<file path="config.mk">
export PLATFORM = asap7
export DESIGN_NAME = imem_loader
export DESIGN_NICKNAME = d
export VERILOG_FILES = /design/src/rtl/imem_loader.sv
export SDC_FILE = /design/constraint.sdc
export NUM_CORES = 1
export LEC_CHECK = 0
export ABC_AREA = 1
export CAP_MARGIN = 20
export CORE_UTILIZATION = 40
export CORNER = TC
export DETAILED_ROUTE_END_ITERATION = 6
export DONT_BUFFER_PORTS = 1
export SLEW_MARGIN = 10
export SYNTH_ARGS = -nofsm -noshare
export SYNTH_HDL_FRONTEND = slang
export SYNTH_SLANG_ARGS = --single-unit
export TNS_END_PERCENT = 1
</file>
<file path="constraint.sdc">
# times in ps, capacitances in fF
create_clock -name clk -period 280 [get_ports clk]
set_input_delay 14 -clock clk [delete_from_list [all_inputs] [get_ports clk]]
set_output_delay 14 -clock clk [all_outputs]
set_load 5 [all_outputs]
</file>
<file path="src/rtl/imem_loader.sv">
// Framed byte-stream loader for the instruction memory.
// Frame: LEN_LO, LEN_HI, N*4 little-endian data bytes, CSUM (XOR of data bytes).
// Holds the cpu in reset until a frame with a good checksum has been written.
module imem_loader #(
    parameter int unsigned ADDR_W = 10
) (
    input  logic              clk,
    input  logic              rst,
    input  logic              s_valid,
    output logic              s_ready,
    input  logic [7:0]        s_data,
    input  logic              reload,
    output logic              wr_en,
    output logic [ADDR_W-1:0] wr_addr,
    output logic [31:0]       wr_data,
    output logic              cpu_hold,
    output logic              done,
    output logic              error,
    output logic [ADDR_W:0]   words_loaded
);

    localparam int unsigned CNT_W    = ADDR_W + 1;
    localparam int unsigned CAPACITY = 32'd1 << ADDR_W;

    typedef enum logic [2:0] {
        S_LEN_LO,
        S_LEN_HI,
        S_DATA,
        S_CSUM,
        S_RUN,
        S_ERR
    } state_t;

    state_t              state_q, state_d;
    logic [15:0]         len_q, len_d;
    logic [1:0]          idx_q, idx_d;
    logic [23:0]         word_q, word_d;
    logic [7:0]          acc_q, acc_d;
    logic [CNT_W-1:0]    cnt_d;
    logic                wr_en_d;
    logic [ADDR_W-1:0]   wr_addr_d;
    logic [31:0]         wr_data_d;
    logic                s_ready_d, done_d, error_d, cpu_hold_d;
    logic [15:0]         len_full;
    logic                xfer;

    // State and output registers; reload behaves exactly like reset and drops any pending write
    always_ff @(posedge clk) begin
        if (rst || reload) begin
            state_q      <= S_LEN_LO;
            len_q        <= '0;
            idx_q        <= '0;
            word_q       <= '0;
            acc_q        <= '0;
            words_loaded <= '0;
            wr_en        <= 1'b0;
            wr_addr      <= '0;
            wr_data      <= '0;
            s_ready      <= 1'b1;
            done         <= 1'b0;
            error        <= 1'b0;
            cpu_hold     <= 1'b1;
        end else begin
            state_q      <= state_d;
            len_q        <= len_d;
            idx_q        <= idx_d;
            word_q       <= word_d;
            acc_q        <= acc_d;
            words_loaded <= cnt_d;
            wr_en        <= wr_en_d;
            wr_addr      <= wr_addr_d;
            wr_data      <= wr_data_d;
            s_ready      <= s_ready_d;
            done         <= done_d;
            error        <= error_d;
            cpu_hold     <= cpu_hold_d;
        end
    end

    // Next-state, word assembly and registered-output decode
    always_comb begin
        state_d   = state_q;
        len_d     = len_q;
        idx_d     = idx_q;
        word_d    = word_q;
        acc_d     = acc_q;
        cnt_d     = words_loaded;
        wr_en_d   = 1'b0;
        wr_addr_d = wr_addr;
        wr_data_d = wr_data;
        len_full  = {s_data, len_q[7:0]};
        xfer      = s_valid && s_ready;

        case (state_q)
            S_LEN_LO: begin
                if (xfer) begin
                    len_d[7:0] = s_data;
                    state_d    = S_LEN_HI;
                end
            end
            S_LEN_HI: begin
                if (xfer) begin
                    len_d[15:8] = s_data;
                    if (32'(len_full) > CAPACITY) begin
                        state_d = S_ERR;
                    end else if (len_full == 16'd0) begin
                        state_d = S_CSUM;
                    end else begin
                        state_d = S_DATA;
                    end
                end
            end
            S_DATA: begin
                if (xfer) begin
                    acc_d = acc_q ^ s_data;
                    idx_d = idx_q + 2'd1;
                    case (idx_q)
                        2'd0: word_d[7:0]   = s_data;
                        2'd1: word_d[15:8]  = s_data;
                        2'd2: word_d[23:16] = s_data;
                        default: begin
                            // Last byte of a word: write it out and count it
                            wr_en_d   = 1'b1;
                            wr_addr_d = words_loaded[ADDR_W-1:0];
                            wr_data_d = {s_data, word_q};
                            cnt_d     = words_loaded + CNT_W'(1);
                            if (16'(words_loaded) + 16'd1 == len_q) begin
                                state_d = S_CSUM;
                            end
                        end
                    endcase
                end
            end
            S_CSUM: begin
                if (xfer) begin
                    state_d = (s_data == acc_q) ? S_RUN : S_ERR;
                end
            end
            S_RUN, S_ERR: begin
                state_d = state_q;
            end
            default: begin
                state_d = S_LEN_LO;
            end
        endcase

        s_ready_d  = (state_d == S_LEN_LO) || (state_d == S_LEN_HI) ||
                     (state_d == S_DATA)   || (state_d == S_CSUM);
        done_d     = (state_d == S_RUN);
        error_d    = (state_d == S_ERR);
        cpu_hold_d = (state_d != S_RUN);
    end

endmodule

</file>
# After elaboration in Yosys (flattened, before gate mapping)
# Cells that the tools add are included.
[word_totals] reg_bits=111 in_bits=12 elab_cells=69
[op_classes] add_sub_neg=3 n_lt_le_gt_ge=1 n_eq_ne=15 mux=11 bitwise_logic=4 reduce_logical=19
[op_table] operator="$mux W3" count=7
[op_table] operator="$eq A12 B16 Y1" count=1
[op_table] operator="$gt A16 B11 Y1 const B" count=1
[op_table] operator="$logic_not A16 Y1" count=1
[op_table] operator="$pmux W3 S5" count=1
[op_table] operator="$add A11 B1 Y12 const B" count=1
[op_table] operator="$eq A3 B2 Y1 const B" count=4
[op_table] operator="$eq A3 B3 Y1 const B" count=4
[op_table] operator="$reduce_and A3 Y1" count=4
[op_table] operator="$add A11 B1 Y11 const B" count=1
[op_table] operator="$eq A8 B8 Y1" count=1
[op_table] operator="$xor A8 B8 Y8" count=1
[op_table] operator="$eq A3 B1 Y1 const B" count=2
[op_table] operator="$logic_not A3 Y1" count=2
[op_table] operator="$reduce_and A2 Y1" count=3
[op_table] operator="$reduce_or A3 Y1" count=2
[op_table] operator="$logic_or A1 B1 Y1" count=4
[op_table] operator="$mux W1" count=3
[op_table] operator="$ne A3 B3 Y1 const B" count=1
[op_table] operator="$not A1 Y1" count=3
[op_table] operator="$add A2 B1 Y2 const B" count=1
[op_table] operator="$eq A2 B1 Y1 const B" count=1
[op_table] operator="$eq A2 B2 Y1 const B" count=1
[op_table] operator="$logic_not A2 Y1" count=1
[op_table] operator="other kinds (2)" count=2

# Logic depth before layout (Yosys ltp)
# Gate-level depths: netlist of the first run.
[depth] ltp_word=10 mapped_depth=12

# Worst setup path before layout of the first run
# Ideal clock, no wire load.
[synth_path] kind="reg-to-reg" from="reg words_loaded[0]" to="reg cpu_hold" arrival_time_ps=276.7 t_required_ps=259.4 slack_ps=-17.3 stages_incl_launch_ff=11 synth_period_minus_slack_ps=297.3 cell_sequence="DFFHQNx1 > NOR2x2 > NAND2x2 > NOR2x2 > NAND2x2 > AOI21x1 > AOI21x1 > NAND2x1 > NOR2x1 > AOI21x1 > NAND2x1"
[synth_between] elab_chain_len=7
[synth_rtl] element="start: declaration" line_no="19" source="output logic [ADDR_W:0] words_loaded"
[synth_rtl] element="start signal: assignment" line_no="69" source="words_loaded <= cnt_d;"
[synth_rtl] element="$add A11 B1 Y12" line_no="127" source="if (16'(words_loaded) + 16'd1 == len_q) begin"
[synth_rtl] element="$eq A12 B16 Y1" line_no="127"
[synth_rtl] element="$mux W3" line_no="127"
[synth_rtl] element="$mux W3" line_no="117" source="case (idx_q)"
[synth_rtl] element="$mux W3" line_no="114" source="if (xfer) begin"
[synth_rtl] element="$pmux W3 S5" line_no="94" source="case (state_q)"
[synth_rtl] element="$ne A3 B3 Y1" line_no="151" source="cpu_hold_d = (state_d != S_RUN);"
[synth_rtl] element="end signal: assignment" line_no="76" source="cpu_hold <= cpu_hold_d;"
[synth_rtl] element="end: declaration" line_no="16" source="output logic cpu_hold,"
# No other way between the ends.
# A chain may end at the register's enable or synchronous reset.

# Worst setup path after layout of the first run
[layout_path] from="reg words_loaded[1]" to="reg state_q[0]"
[layout_between] elab_chain_len=6
[layout_rtl] element="$add A11 B1 Y12" line_no="127"
[layout_rtl] element="$eq A12 B16 Y1" line_no="127"
[layout_rtl] element="$mux W3" line_no="127"
[layout_rtl] element="$mux W3" line_no="117"
[layout_rtl] element="$mux W3" line_no="114"
[layout_rtl] element="$pmux W3 S5" line_no="94"
[layout_rtl] element="end signal: assignment" line_no="64" source="state_q <= state_d;"
[layout_rtl] element="end: declaration" line_no="34" source="state_t state_q, state_d;"
# No other way between the ends.

==> results of run 1 <==
metal layers:
layer | part of all wire | up-vias | wire length [um] | track usage
M1 | - | 2138 | - | -
M2 | 0.42 | 2894 | 672 | 0.183
M3 | 0.46 | 243 | 735 | 0.143
M4 | 0.086 | 49 | 136 | 0.0202
M5 | 0.026 | 0 | 42 | 0.0214
M6 | 0 | 0 | 0 | 0
M7 | 0 | - | 0 | 0
report_power, final:
group | total, W | internal [W] | switching [W]
clock network | 0.000249 | 0.0000851 | 0.000164
registers | 0.000471 | 0.000469 | 0.00000227
logic | 0.0000590 | 0.0000238 | 0.0000351
total | 0.000779 | 0.000578 | 0.000202
per-stage QoR:
| step | instances | TNS, ps | area [um2] | setup WS, ps |
|---|---|---|---|---|
| 5_1_grt | 796 | -75.4 | 89.2 | -19.9 |
| 3_3_place_gp | 748 | 0 | 84.5 | 2.78 |
| 3_5_place_dp | 748 | -0.207 | 84.5 | -0.207 |
| 2_1_floorplan | 631 | -46.1 | 79.4 | -12.3 |
| 6_report | 796 | -17.4 | 89.2 | -4.85 |
| 4_1_cts | 794 | -17.8 | 88.8 | -5.34 |
state kept, by name, indices dropped and copies added, names as in the netlist, 2 cells and up:
signal        cells
state_q           3
wr_data          32
words_loaded     11
wr_addr          10
word_q           24
len_q            16
acc_q             8
idx_q             2
cell usage in the layout (no fill, tap or decap), drive strengths merged:
| master | netlist | layout |
|---|---|---|
| AND2 | 9 | 9 |
| AND3 | 10 | 10 |
| AND4 | 3 | 3 |
| AO21 | 13 | 13 |
| AO32 | 1 | 1 |
| AOI21 | 24 | 24 |
| BUF | 33 | 92 |
| CKINVDC | 0 | 2 |
| DFFHQN | 111 | 111 |
| INV | 126 | 128 |
| NAND2 | 72 | 72 |
| NAND3 | 13 | 13 |
| NOR2 | 29 | 29 |
| NOR3 | 4 | 4 |
| OA21 | 96 | 96 |
| OA211 | 46 | 46 |
| OAI21 | 21 | 21 |
| OR3 | 2 | 2 |
| OR4 | 1 | 1 |
| XNOR2 | 2 | 2 |
| XOR2 | 15 | 15 |
timing repair:
item	4_1_cts	5_1_grt
hold buffers	30	2
endpoints found under the setup margin	4	53
pin swaps	2	1
endpoints found under the hold margin	36	2
gates resized for setup	1	6
worst reg2reg max path, stage by stage, from the launching register on:
cell	delay (ps)
DFFHQNx1	67
NOR2x2	29
NAND2x2	25
BUFx3	24
XOR2x2	29
NAND2x1	14
AOI21x1	15
NAND2x1	17
NOR3x1	19
AOI21x1	25
NOR2x1	14
Yosys cell counts, types with 8 or more instances:
master    instances  share of area
INVx1           122          0.067
DFFHQNx1        111           0.41
OA21x2           96           0.12
NAND2x1          69          0.076
OA211x2          46          0.068
AOI21x1          24          0.035
NOR2x1           24          0.026
BUFx2            23          0.021
OAI21x1          21          0.031
XOR2x2           15          0.030
AO21x1           13          0.014
NAND3x1          12          0.024
AND3x1           10          0.011
BUFx3             9         0.0099
AND2x2            8         0.0088
worst min-delay path by stage:
stage	startpoint	end	slack [ps]	cells after the start
after global routing	s_data[7]	len_q[15]	0.5	3
after detailed placement	s_data[5]	wr_data[29]	25	1
after CTS	s_data[7]	word_q[7]	0.1	3
after global placement	s_data[4]	wr_data[28]	25	1
after floorplan	s_data[0]	wr_data[24]	25	1
final	s_data[7]	word_q[23]	2	3
kinds of logic after synthesis:
| group | share of synthesized area |
|---|---|
| AO/OA/AOI/OAI | 0.273 |
| flip-flops | 0.408 |
| AND/OR/NAND/NOR | 0.182 |
| XOR/XNOR | 0.0343 |
| buffers and inverters | 0.103 |
layout make-up:
cell class                      count  area share
Timing Repair Buffer               80      0.0808
Multi-Input combinational cell    361       0.437
Clock buffer                       12      0.0137
Inverter                          126      0.0629
Sequential cell                   111       0.363
Tap cell                          102      0.0334
Clock inverter                      4     0.00965
==> metrics, run 1 <==
status finished, violations left; failing checks setup timing; fin crit share 1.02; CP top delay family simple AND/OR/NAND/NOR gates; startpoint types flip-flop; DIE HEIGHT ~16 um; Stages on worst setup path 10; Worst Skew around 6.4 ps; Yosys cell types 27; row cnt 51; worst-path fanout max 4; syn_nets between 600 and 700; Inserted Diodes 0; Worst-Skew Late Latency 70 ps; slowest stage delay, CP roughly 67 ps; crit path to state_q[0]; Max Freq between 3000 and 4000 MHz; Most used DFF post-synth DFFHQNx1; Min Hold Slack 2.32 ps; Slew @ Worst Pin slightly below 100 ps; CP bufs+invs 1; reg2reg end state_q[0]; Post-Synthesis Cell Area 79.4 um2; leakage power between 90 and 100 nW; Worst R2R Start words_loaded[1]; Core Area 193 um2; Setup-failing EPs final 4; IO buf count 0; GP Congestion 0.537; grt total ovfl 0; share of cells above drive strength 1 0.406; vias in the first global route 4844; min cycle time layout around 280 ps; slowest CP cell DFFHQNx1; initial DRC count 75; final worst setup slack -4.85 ps; R2R depth 10; Initial Utilization 0.411; worst hold path type in2reg; Layout area overhead 12.3%; sequential element share of the synthesized area 0.408; fin. max-slew vios 0; maximum vdd drop about 2.8 mV; IO Pins 70; CP endpoint kind flip-flop; CTS buffer count 9; Reg area around 32 um2; die area 259 um2; Cells after Synth 631; DRC 0; CTS Sinks approximately 110; Critical Path Start words_loaded[1]; asr flop ratio synth 0; Power Density between 8000 and 9000 nW/um2; count of state elements after synthesis 111; Max-Cap Viols 0; antenna-violating nets left 0; first-pass GRT wire length approximately 2500 um; via count ~5.3k; Clock transition at path regs between 30 and 40 ps; CTS Buffer Depth 2; final core utilization 0.461; Final #Nets 701; ordered cell list for the critical path NOR2x2, NAND2x2, BUFx3, XOR2x2, NAND2x1, AOI21x1, NAND2x1, NOR3x1, AOI21x1, NOR2x1; fillers about 980; multi-input logic area around 39 um2; All-Layer GR Usage 0.0755; WS Path Type reg2reg; root buf cell BUFx4; Yosys warning total 1; Final Hold Viols 0; critical path required time 342 ps; WL final 1590 um; CTS tree built; Mapped Avg Cell Area 0.126 um2; Slew Limit Headroom 0.691; HPWL after DPL approximately 1100 um; RSZ-0062 raised after global routing true; die width 16.1 um; Via density about 6.7; r2r setup slk -5 ps; H-tree depth 3; Setup Buffers After CTS 0; WP data arrival around 350 ps; post-DR wirelength/cell about 2.0 um; largest net degree at the start of global routing roughly 100; Final Power 0.000779 W; Pre-antenna DRT Iters 3
No activity file was read; power rests on OpenSTA's default activity.
==> inputs of run 2 (changes only) <==
--- a/config.mk
+++ b/config.mk
@@ -5,7 +5,6 @@
 export SDC_FILE = /design/constraint.sdc
 export NUM_CORES = 1
 export LEC_CHECK = 0
-export ABC_AREA = 1
 export CAP_MARGIN = 20
 export CORE_UTILIZATION = 40
 export CORNER = TC
==> run 2 against run 1 <==
The flow finishes with violations (hold timing, setup timing). Die area down 6.5%. Highest routed layer unchanged. Non-clock buffer count decreased by 9. Via count fell by 8.7%. Largest cell class unchanged. Area after synthesis is 7.5% lower. Clock skew fell by 0.50 ps. Sequential share of layout area is 3.4 points higher. Total power up 4.2%. Core utilization fell by 0.47 points.
==> metrics, run 2 <==
IO Pins 70 (unchanged); Setup-failing EPs final 2 (was 4); Power Density 9960 nW/um2 (was 8740 nW/um2); H-tree depth 3 (unchanged); IO buf count 0 (unchanged); post-DR wirelength/cell 2.13 um (was 1.99 um); CTS Buffer Depth 2 (unchanged); critical path required time 347 ps (was 342 ps); final worst setup slack -8.40 ps (was -4.85 ps); sequential element share of the synthesized area 0.441 (was 0.408); Layout area overhead 11.0% (was 12.3%); vias in the first global route 4469 (was 4844); Mapped Avg Cell Area 0.133 um2 (was 0.126 um2); WS Path Type reg2reg (unchanged); Pre-antenna DRT Iters 4 (was 3); Worst Skew 5.88 ps (was 6.37 ps); cell taking the most area after synthesis DFFHQNx1 (unchanged); antenna-violating nets left 0 (unchanged); Clock transition at path regs 32 ps (was 33 ps); DRC 0 (unchanged); Inst Count DP 652 (was 748); slowest CP cell DFFHQNx1 (unchanged); Max-Cap Viols 0 (unchanged); row cnt 49 (was 51); HPWL after DPL 962 um (was 1110 um); root buf cell BUFx4 (unchanged); die width 15.6 um (was 16.1 um); WL final 1470 um (was 1590 um); Fin Setup TNS -10.5 ps (was -17.4 ps); Final Power 0.000812 W (was 0.000779 W); maximum vdd drop 2.89 mV (was 2.79 mV); max reg flops 32 (unchanged); All-Layer GR Usage 0.0748 (was 0.0755); Cells after Synth 553 (was 631); fin crit share 1.03 (was 1.02); top flop regs wr_data: 32 flops, word_q: 24 flops, len_q: 16 flops (unchanged); GP Congestion 0.541 (was 0.537); die area 242 um2 (was 259 um2); routed wl M3 698 um (was 735 um); Min Hold Slack -2.26 ps (was 2.32 ps); post-route cell area 81.5 um2 (was 89.2 um2); min cycle time layout 288 ps (was 285 ps); syn_nets 565 (was 643); R2R depth 6 (was 10); CTS Sinks 111 (unchanged); ordered cell list for the critical path OR4x2, OR3x1, OA211x2, AND5x1, OA211x2, AO22x2 (was NOR2x2, NAND2x2, BUFx3, XOR2x2, NAND2x1, AOI21x1, NAND2x1, NOR3x1, AOI21x1, NOR2x1); failing checks hold timing, setup timing (was setup timing); status finished, violations left (unchanged); Slew Limit Headroom 0.458 (was 0.691); share of cells above drive strength 1 0.399 (was 0.406); most used cell, CP OA211x2; Via density 7.05 (was 6.69); M2 wire length 600 um (was 672 um); commonest cells in the netlist DFFHQNx1, NAND2x1, OA211x2 (was INVx1, DFFHQNx1, OA21x2); Initial Utilization 0.411 (about the same); Yosys top cell area share 0.441 (was 0.408); Reg area 32.4 um2 (unchanged); Post-Synthesis Cell Area 73.5 um2 (was 79.4 um2); fin. max-slew vios 0 (unchanged); Slew @ Worst Pin 174 ps (was 98.9 ps); multi-input logic area 34.0 um2 (was 38.9 um2); worst-path fanout max 9 (was 4); synth top area cells DFFHQNx1, OA211x2, NAND2x1 (was DFFHQNx1, OA21x2, NAND2x1); RSZ-0062 raised after global routing true (unchanged); leakage power 83.2 nW (was 90.4 nW); M4 wire length 120 um (was 136 um); Most used DFF post-synth DFFHQNx1 (unchanged); WP data arrival 355 ps (was 347 ps); most frequent cells in the layout DFFHQNx1, NAND2x1, OA211x2 (was INVx1, DFFHQNx1, OA21x2); CTS tree built (unchanged); Yosys cell types 28 (was 27); Final Hold Viols 1 (was 0); Hold Path Depth 3 (unchanged); Core Area 179 um2 (was 193 um2); min-delay src reload (was s_data[7]); Max Freq 3470 MHz (was 3510 MHz); most common cell in the netlist DFFHQNx1 (was INVx1); Final #Nets 600 (was 701); worst hold path type in2reg (unchanged); startpoint types flip-flop (unchanged); initial DRC count 110 (was 75); Yosys warning total 1 (unchanged); most common cell after layout, fill and taps aside DFFHQNx1 (was INVx1); via count 4862 (was 5324); CP endpoint kind flip-flop (unchanged); fillers 874 (was 975); Area after DPL 77.2 um2 (was 84.5 um2); Post-Layout Cell Count 690 (was 796); largest net degree at the start of global routing 105 (was 98); asr flop ratio synth 0 (unchanged); Biggest register wr_data (unchanged); slowest stage delay, CP 64 ps (was 67 ps); DIE HEIGHT 15.6 um (was 16.1 um); count of state elements after synthesis 111 (unchanged); grt total ovfl 0 (unchanged); Worst-Skew Late Latency 69 ps (was 70 ps); CTS buffer count 9 (unchanged); Inserted Diodes 0 (unchanged); pre-CTS setup slack -18.6 ps (was -0.207 ps); first-pass GRT wire length 2290 um (was 2500 um); Worst R2R Start words_loaded[0] (was words_loaded[1]); Critical Path Start words_loaded[0] (was words_loaded[1])
-- run 2: kinds of logic (layout without fill, tap and decap cells) --
kind of cell	after synthesis	count (layout)	share of synthesized area
simple gates	166	166	0.203
compound gates	127	127	0.197
xor+xnor	28	28	0.0613
buf+inv	121	160	0.0981
flops	111	111	0.441
-- run 2: worst max-delay path: cells and delay by family, from the launching register on --
family	cells	cell delay (ps)
flip-flops	1	64
AND/OR/NAND/NOR	3	122
AO/OA/AOI/OAI	3	100
-- run 2: metal layers --
metal | up-vias | share of wire | track usage
M3 | 243 | 0.47 | 0.146
M4 | 55 | 0.081 | 0.0191
M1 | 1899 | - | -
M7 | - | 0 | 0
M5 | 0 | 0.036 | 0.0262
M6 | 0 | 0 | 0
M2 | 2665 | 0.41 | 0.173
-- run 2: worst paths after layout --
| check | slack [ps] | end |
|---|---|---|
| worst min register to register | 72 | acc_q[3] |
| worst min-delay path | -2 | acc_q[7] |
| worst max register to register | -8 | state_q[0] |
| worst max-delay path | -8 | state_q[0] |
-- run 2: final cells by class --
class | instances | share of cell area
Multi-Input combinational cell | 321 | 0.417
Sequential cell | 111 | 0.397
Timing Repair Buffer | 71 | 0.0821
Inverter | 74 | 0.0401
Tap cell | 98 | 0.0351
Clock buffer | 12 | 0.0216
Clock inverter | 3 | 0.00680
-- run 2: metrics by stage --
step | utilization | hold WS (ps)
after floorplan | - | 32.2
after global placement | 0.432 | 34.7
after detailed placement | 0.432 | 34.7
after CTS | 0.454 | 2.64
after global routing | 0.456 | 0.145
final | 0.456 | -2.26
-- run 2: power by group --
| group | internal [W] | switching, W |
|---|---|---|
| Clock | 0.000132 | 0.000164 |
| Combinational | 0.0000208 | 0.0000252 |
| Sequential | 0.000469 | 0.00000219 |
-- run 2: repair_timing --
item	in CTS	in global routing
gates cloned	0	0
endpoints found under the hold margin	64	0
pin swaps	4	7
hold buffers	21	0
setup buffers	1	1
gates resized for setup	3	5
setup endpoints to repair	23	40
==> inputs of run 3 (changes only) <==
--- a/config.mk
+++ b/config.mk
@@ -10,6 +10,7 @@
 export CORNER = TC
 export DETAILED_ROUTE_END_ITERATION = 6
 export DONT_BUFFER_PORTS = 1
+export PLACE_DENSITY = 0.63
 export SLEW_MARGIN = 10
 export SYNTH_ARGS = -nofsm -noshare
 export SYNTH_HDL_FRONTEND = slang
==> run 3 against run 2 <==
The run ends with setup timing unresolved. Sequential power about the same. Critical endpoint unchanged. Critical path type unchanged. Maximum frequency is 0.39% lower. Clock-buffer cell count stayed put. Design area is 1.3% lower. Non-clock buffer count is 4 lower. Core utilization shrank 0.58 points. First-iteration DRC count fell by 36%. Largest power group unchanged. Clock power decreased by 11%.
==> metrics, run 3 (synthesis gave the netlist of run 2 again) <==
maximum vdd drop 2.78 mV (was 2.89 mV); Slew @ Worst Pin 134 ps (was 174 ps); top flop regs wr_data: 32 flops, word_q: 24 flops, len_q: 16 flops (unchanged); CTS buffer count 9 (unchanged); antenna-violating nets left 0 (unchanged); initial DRC count 70 (was 110); CTS Buffer Depth 2 (unchanged); Final Hold Viols 0 (was 1); vias in the first global route 4405 (was 4469); leakage power 81.5 nW (was 83.2 nW); slowest stage delay, CP 65 ps (was 64 ps); Hold Path Depth 4 (was 3); max reg flops 32 (unchanged); failing checks setup timing (was hold timing, setup timing); WP data arrival 345 ps (was 355 ps); most common cell after layout, fill and taps aside DFFHQNx1 (unchanged); via count 4870 (was 4862); IO buf count 0 (unchanged); Biggest register wr_data (unchanged); final worst setup slack -9.51 ps (was -8.40 ps); Layout area overhead 9.59% (was 11.0%); worst hold path type in2reg (unchanged); Max-Cap Viols 0 (unchanged); Worst-Skew Late Latency 68 ps (was 69 ps); Power Density 9710 nW/um2 (was 9960 nW/um2); grt total ovfl 0 (unchanged); Final #Nets 596 (was 600); R2R depth 7 (was 6); HPWL after DPL 956 um (was 962 um); DRC 0 (unchanged); Inst Count DP 647 (was 652); CTS tree built (unchanged); post-route cell area 80.5 um2 (was 81.5 um2); WS Path Type reg2reg (unchanged); largest net degree at the start of global routing 105 (unchanged); Clock transition at path regs 30 ps (was 32 ps); post-DR wirelength/cell 2.12 um (was 2.13 um); multi-input logic area 33.9 um2 (was 34.0 um2); status finished, violations left (unchanged); Min Hold Slack 4.88 ps (was -2.26 ps); Area after DPL 76.7 um2 (was 77.2 um2); share of cells above drive strength 1 0.395 (was 0.399); CP endpoint kind flip-flop (unchanged); Max Freq 3450 MHz (was 3470 MHz); Stages on worst setup path 7 (was 6); most frequent cells in the layout DFFHQNx1, NAND2x1, OA211x2 (unchanged); CTS Sinks 111 (unchanged); Hold Path Sink words_loaded[6] (was acc_q[7]); Slew Limit Headroom 0.581 (was 0.458); fillers 904 (was 874); row cnt 49 (unchanged); All-Layer GR Usage 0.0729 (was 0.0748); slowest CP cell DFFHQNx1 (unchanged); CP top delay family simple AND/OR/NAND/NOR gates (unchanged); Via density 7.11 (was 7.05); Setup-failing EPs final 2 (unchanged); die area 242 um2 (unchanged); H-tree depth 3 (unchanged); Worst R2R Start words_loaded[0] (unchanged); IO Pins 70 (unchanged); min cycle time layout 290 ps (was 288 ps); most used cell, CP AND5x1 (was OA211x2); CP bufs+invs 1 (was 0); Reg area 32.4 um2 (unchanged); Inserted Diodes 0 (unchanged); ordered cell list for the critical path BUFx6f, XOR2x2, AND5x1, AND4x1, AND5x1, OA211x2, AO22x2 (was OR4x2, OR3x1, OA211x2, AND5x1, OA211x2, AO22x2); die width 15.6 um (unchanged); first-pass GRT wire length 2250 um (was 2290 um); worst-path fanout max 4 (was 9); startpoint types flip-flop (unchanged); r2r setup slk -10 ps (was -8 ps); RSZ-0062 raised after global routing true (unchanged); Pre-antenna DRT Iters 3 (was 4); Post-Layout Cell Count 685 (was 690); min-delay src reload (unchanged); Worst Skew 4.64 ps (was 5.88 ps); fin. max-slew vios 0 (unchanged); Fin Setup TNS -9.95 ps (was -10.5 ps); Initial Utilization 0.411 (unchanged); DIE HEIGHT 15.6 um (unchanged); Core Area 179 um2 (unchanged); WL final 1450 um (was 1470 um); critical path required time 336 ps (was 347 ps); GP Congestion 0.537 (was 0.541); root buf cell BUFx4 (unchanged); fin crit share 1.03 (about the same); reg2reg end state_q[0] (unchanged)
[run 3: worst max path at each step]
stage	to	slack, ps	start
floorplan	words_loaded[5]	-16	state_q[2]
detailed placement	state_q[0]	-20	words_loaded[0]
global route	state_q[0]	-17	words_loaded[0]
finish	state_q[0]	-10	words_loaded[0]
global placement	state_q[0]	-18	words_loaded[0]
CTS	state_q[0]	-10	words_loaded[0]
[run 3: where the power goes]
part | internal (W) | leakage (nW) | switching, W
combinational | 0.0000211 | 54.9 | 0.0000252
sequential | 0.000469 | 24.3 | 0.00000229
clock | 0.000115 | 2.32 | 0.000149
total | 0.000605 | 81.5 | 0.000176
[run 3: repair_timing]
item                                    4_1_cts  5_1_grt
gates cloned                                  0        0
endpoints found under the setup margin       21       43
resized for setup                             2        5
pin swaps                                     5        3
endpoints found under the hold margin        64        0
setup buffers                                 1        0
hold buffers                                 23        0
[run 3: layer usage]
metal	routed length, um	vias up	GRT usage
M3	685	241	0.140
M6	0	0	0
M1	-	1890	-
M5	43	0	0.0198
M2	592	2686	0.174
M4	131	53	0.0217
M7	0	-	0
[run 3: worst min-delay path, cell delays in order]
cell    delay, ps
BUFx2          13
OR2x2          21
BUFx2          26
NOR2x1         14
[run 3: cell type report]
class                      count  share of cell area
timing repair buffer          67              0.0781
multi-input combinational    321               0.421
inverter                      74              0.0408
clock buffer                  12              0.0203
sequential                   111               0.402
tap                           98              0.0355
clock inverter                 2             0.00181
[run 3: stage by stage]
stage,power (W),util,worst slack [ps]
after floorplan,0.000529,-,-16.3
after global placement,0.000528,0.430,-17.8
after detailed placement,0.000528,0.430,-20.1
after CTS,0.000783,0.450,-10.3
after global routing,0.000799,0.451,-17.3
final,0.000781,0.451,-9.51
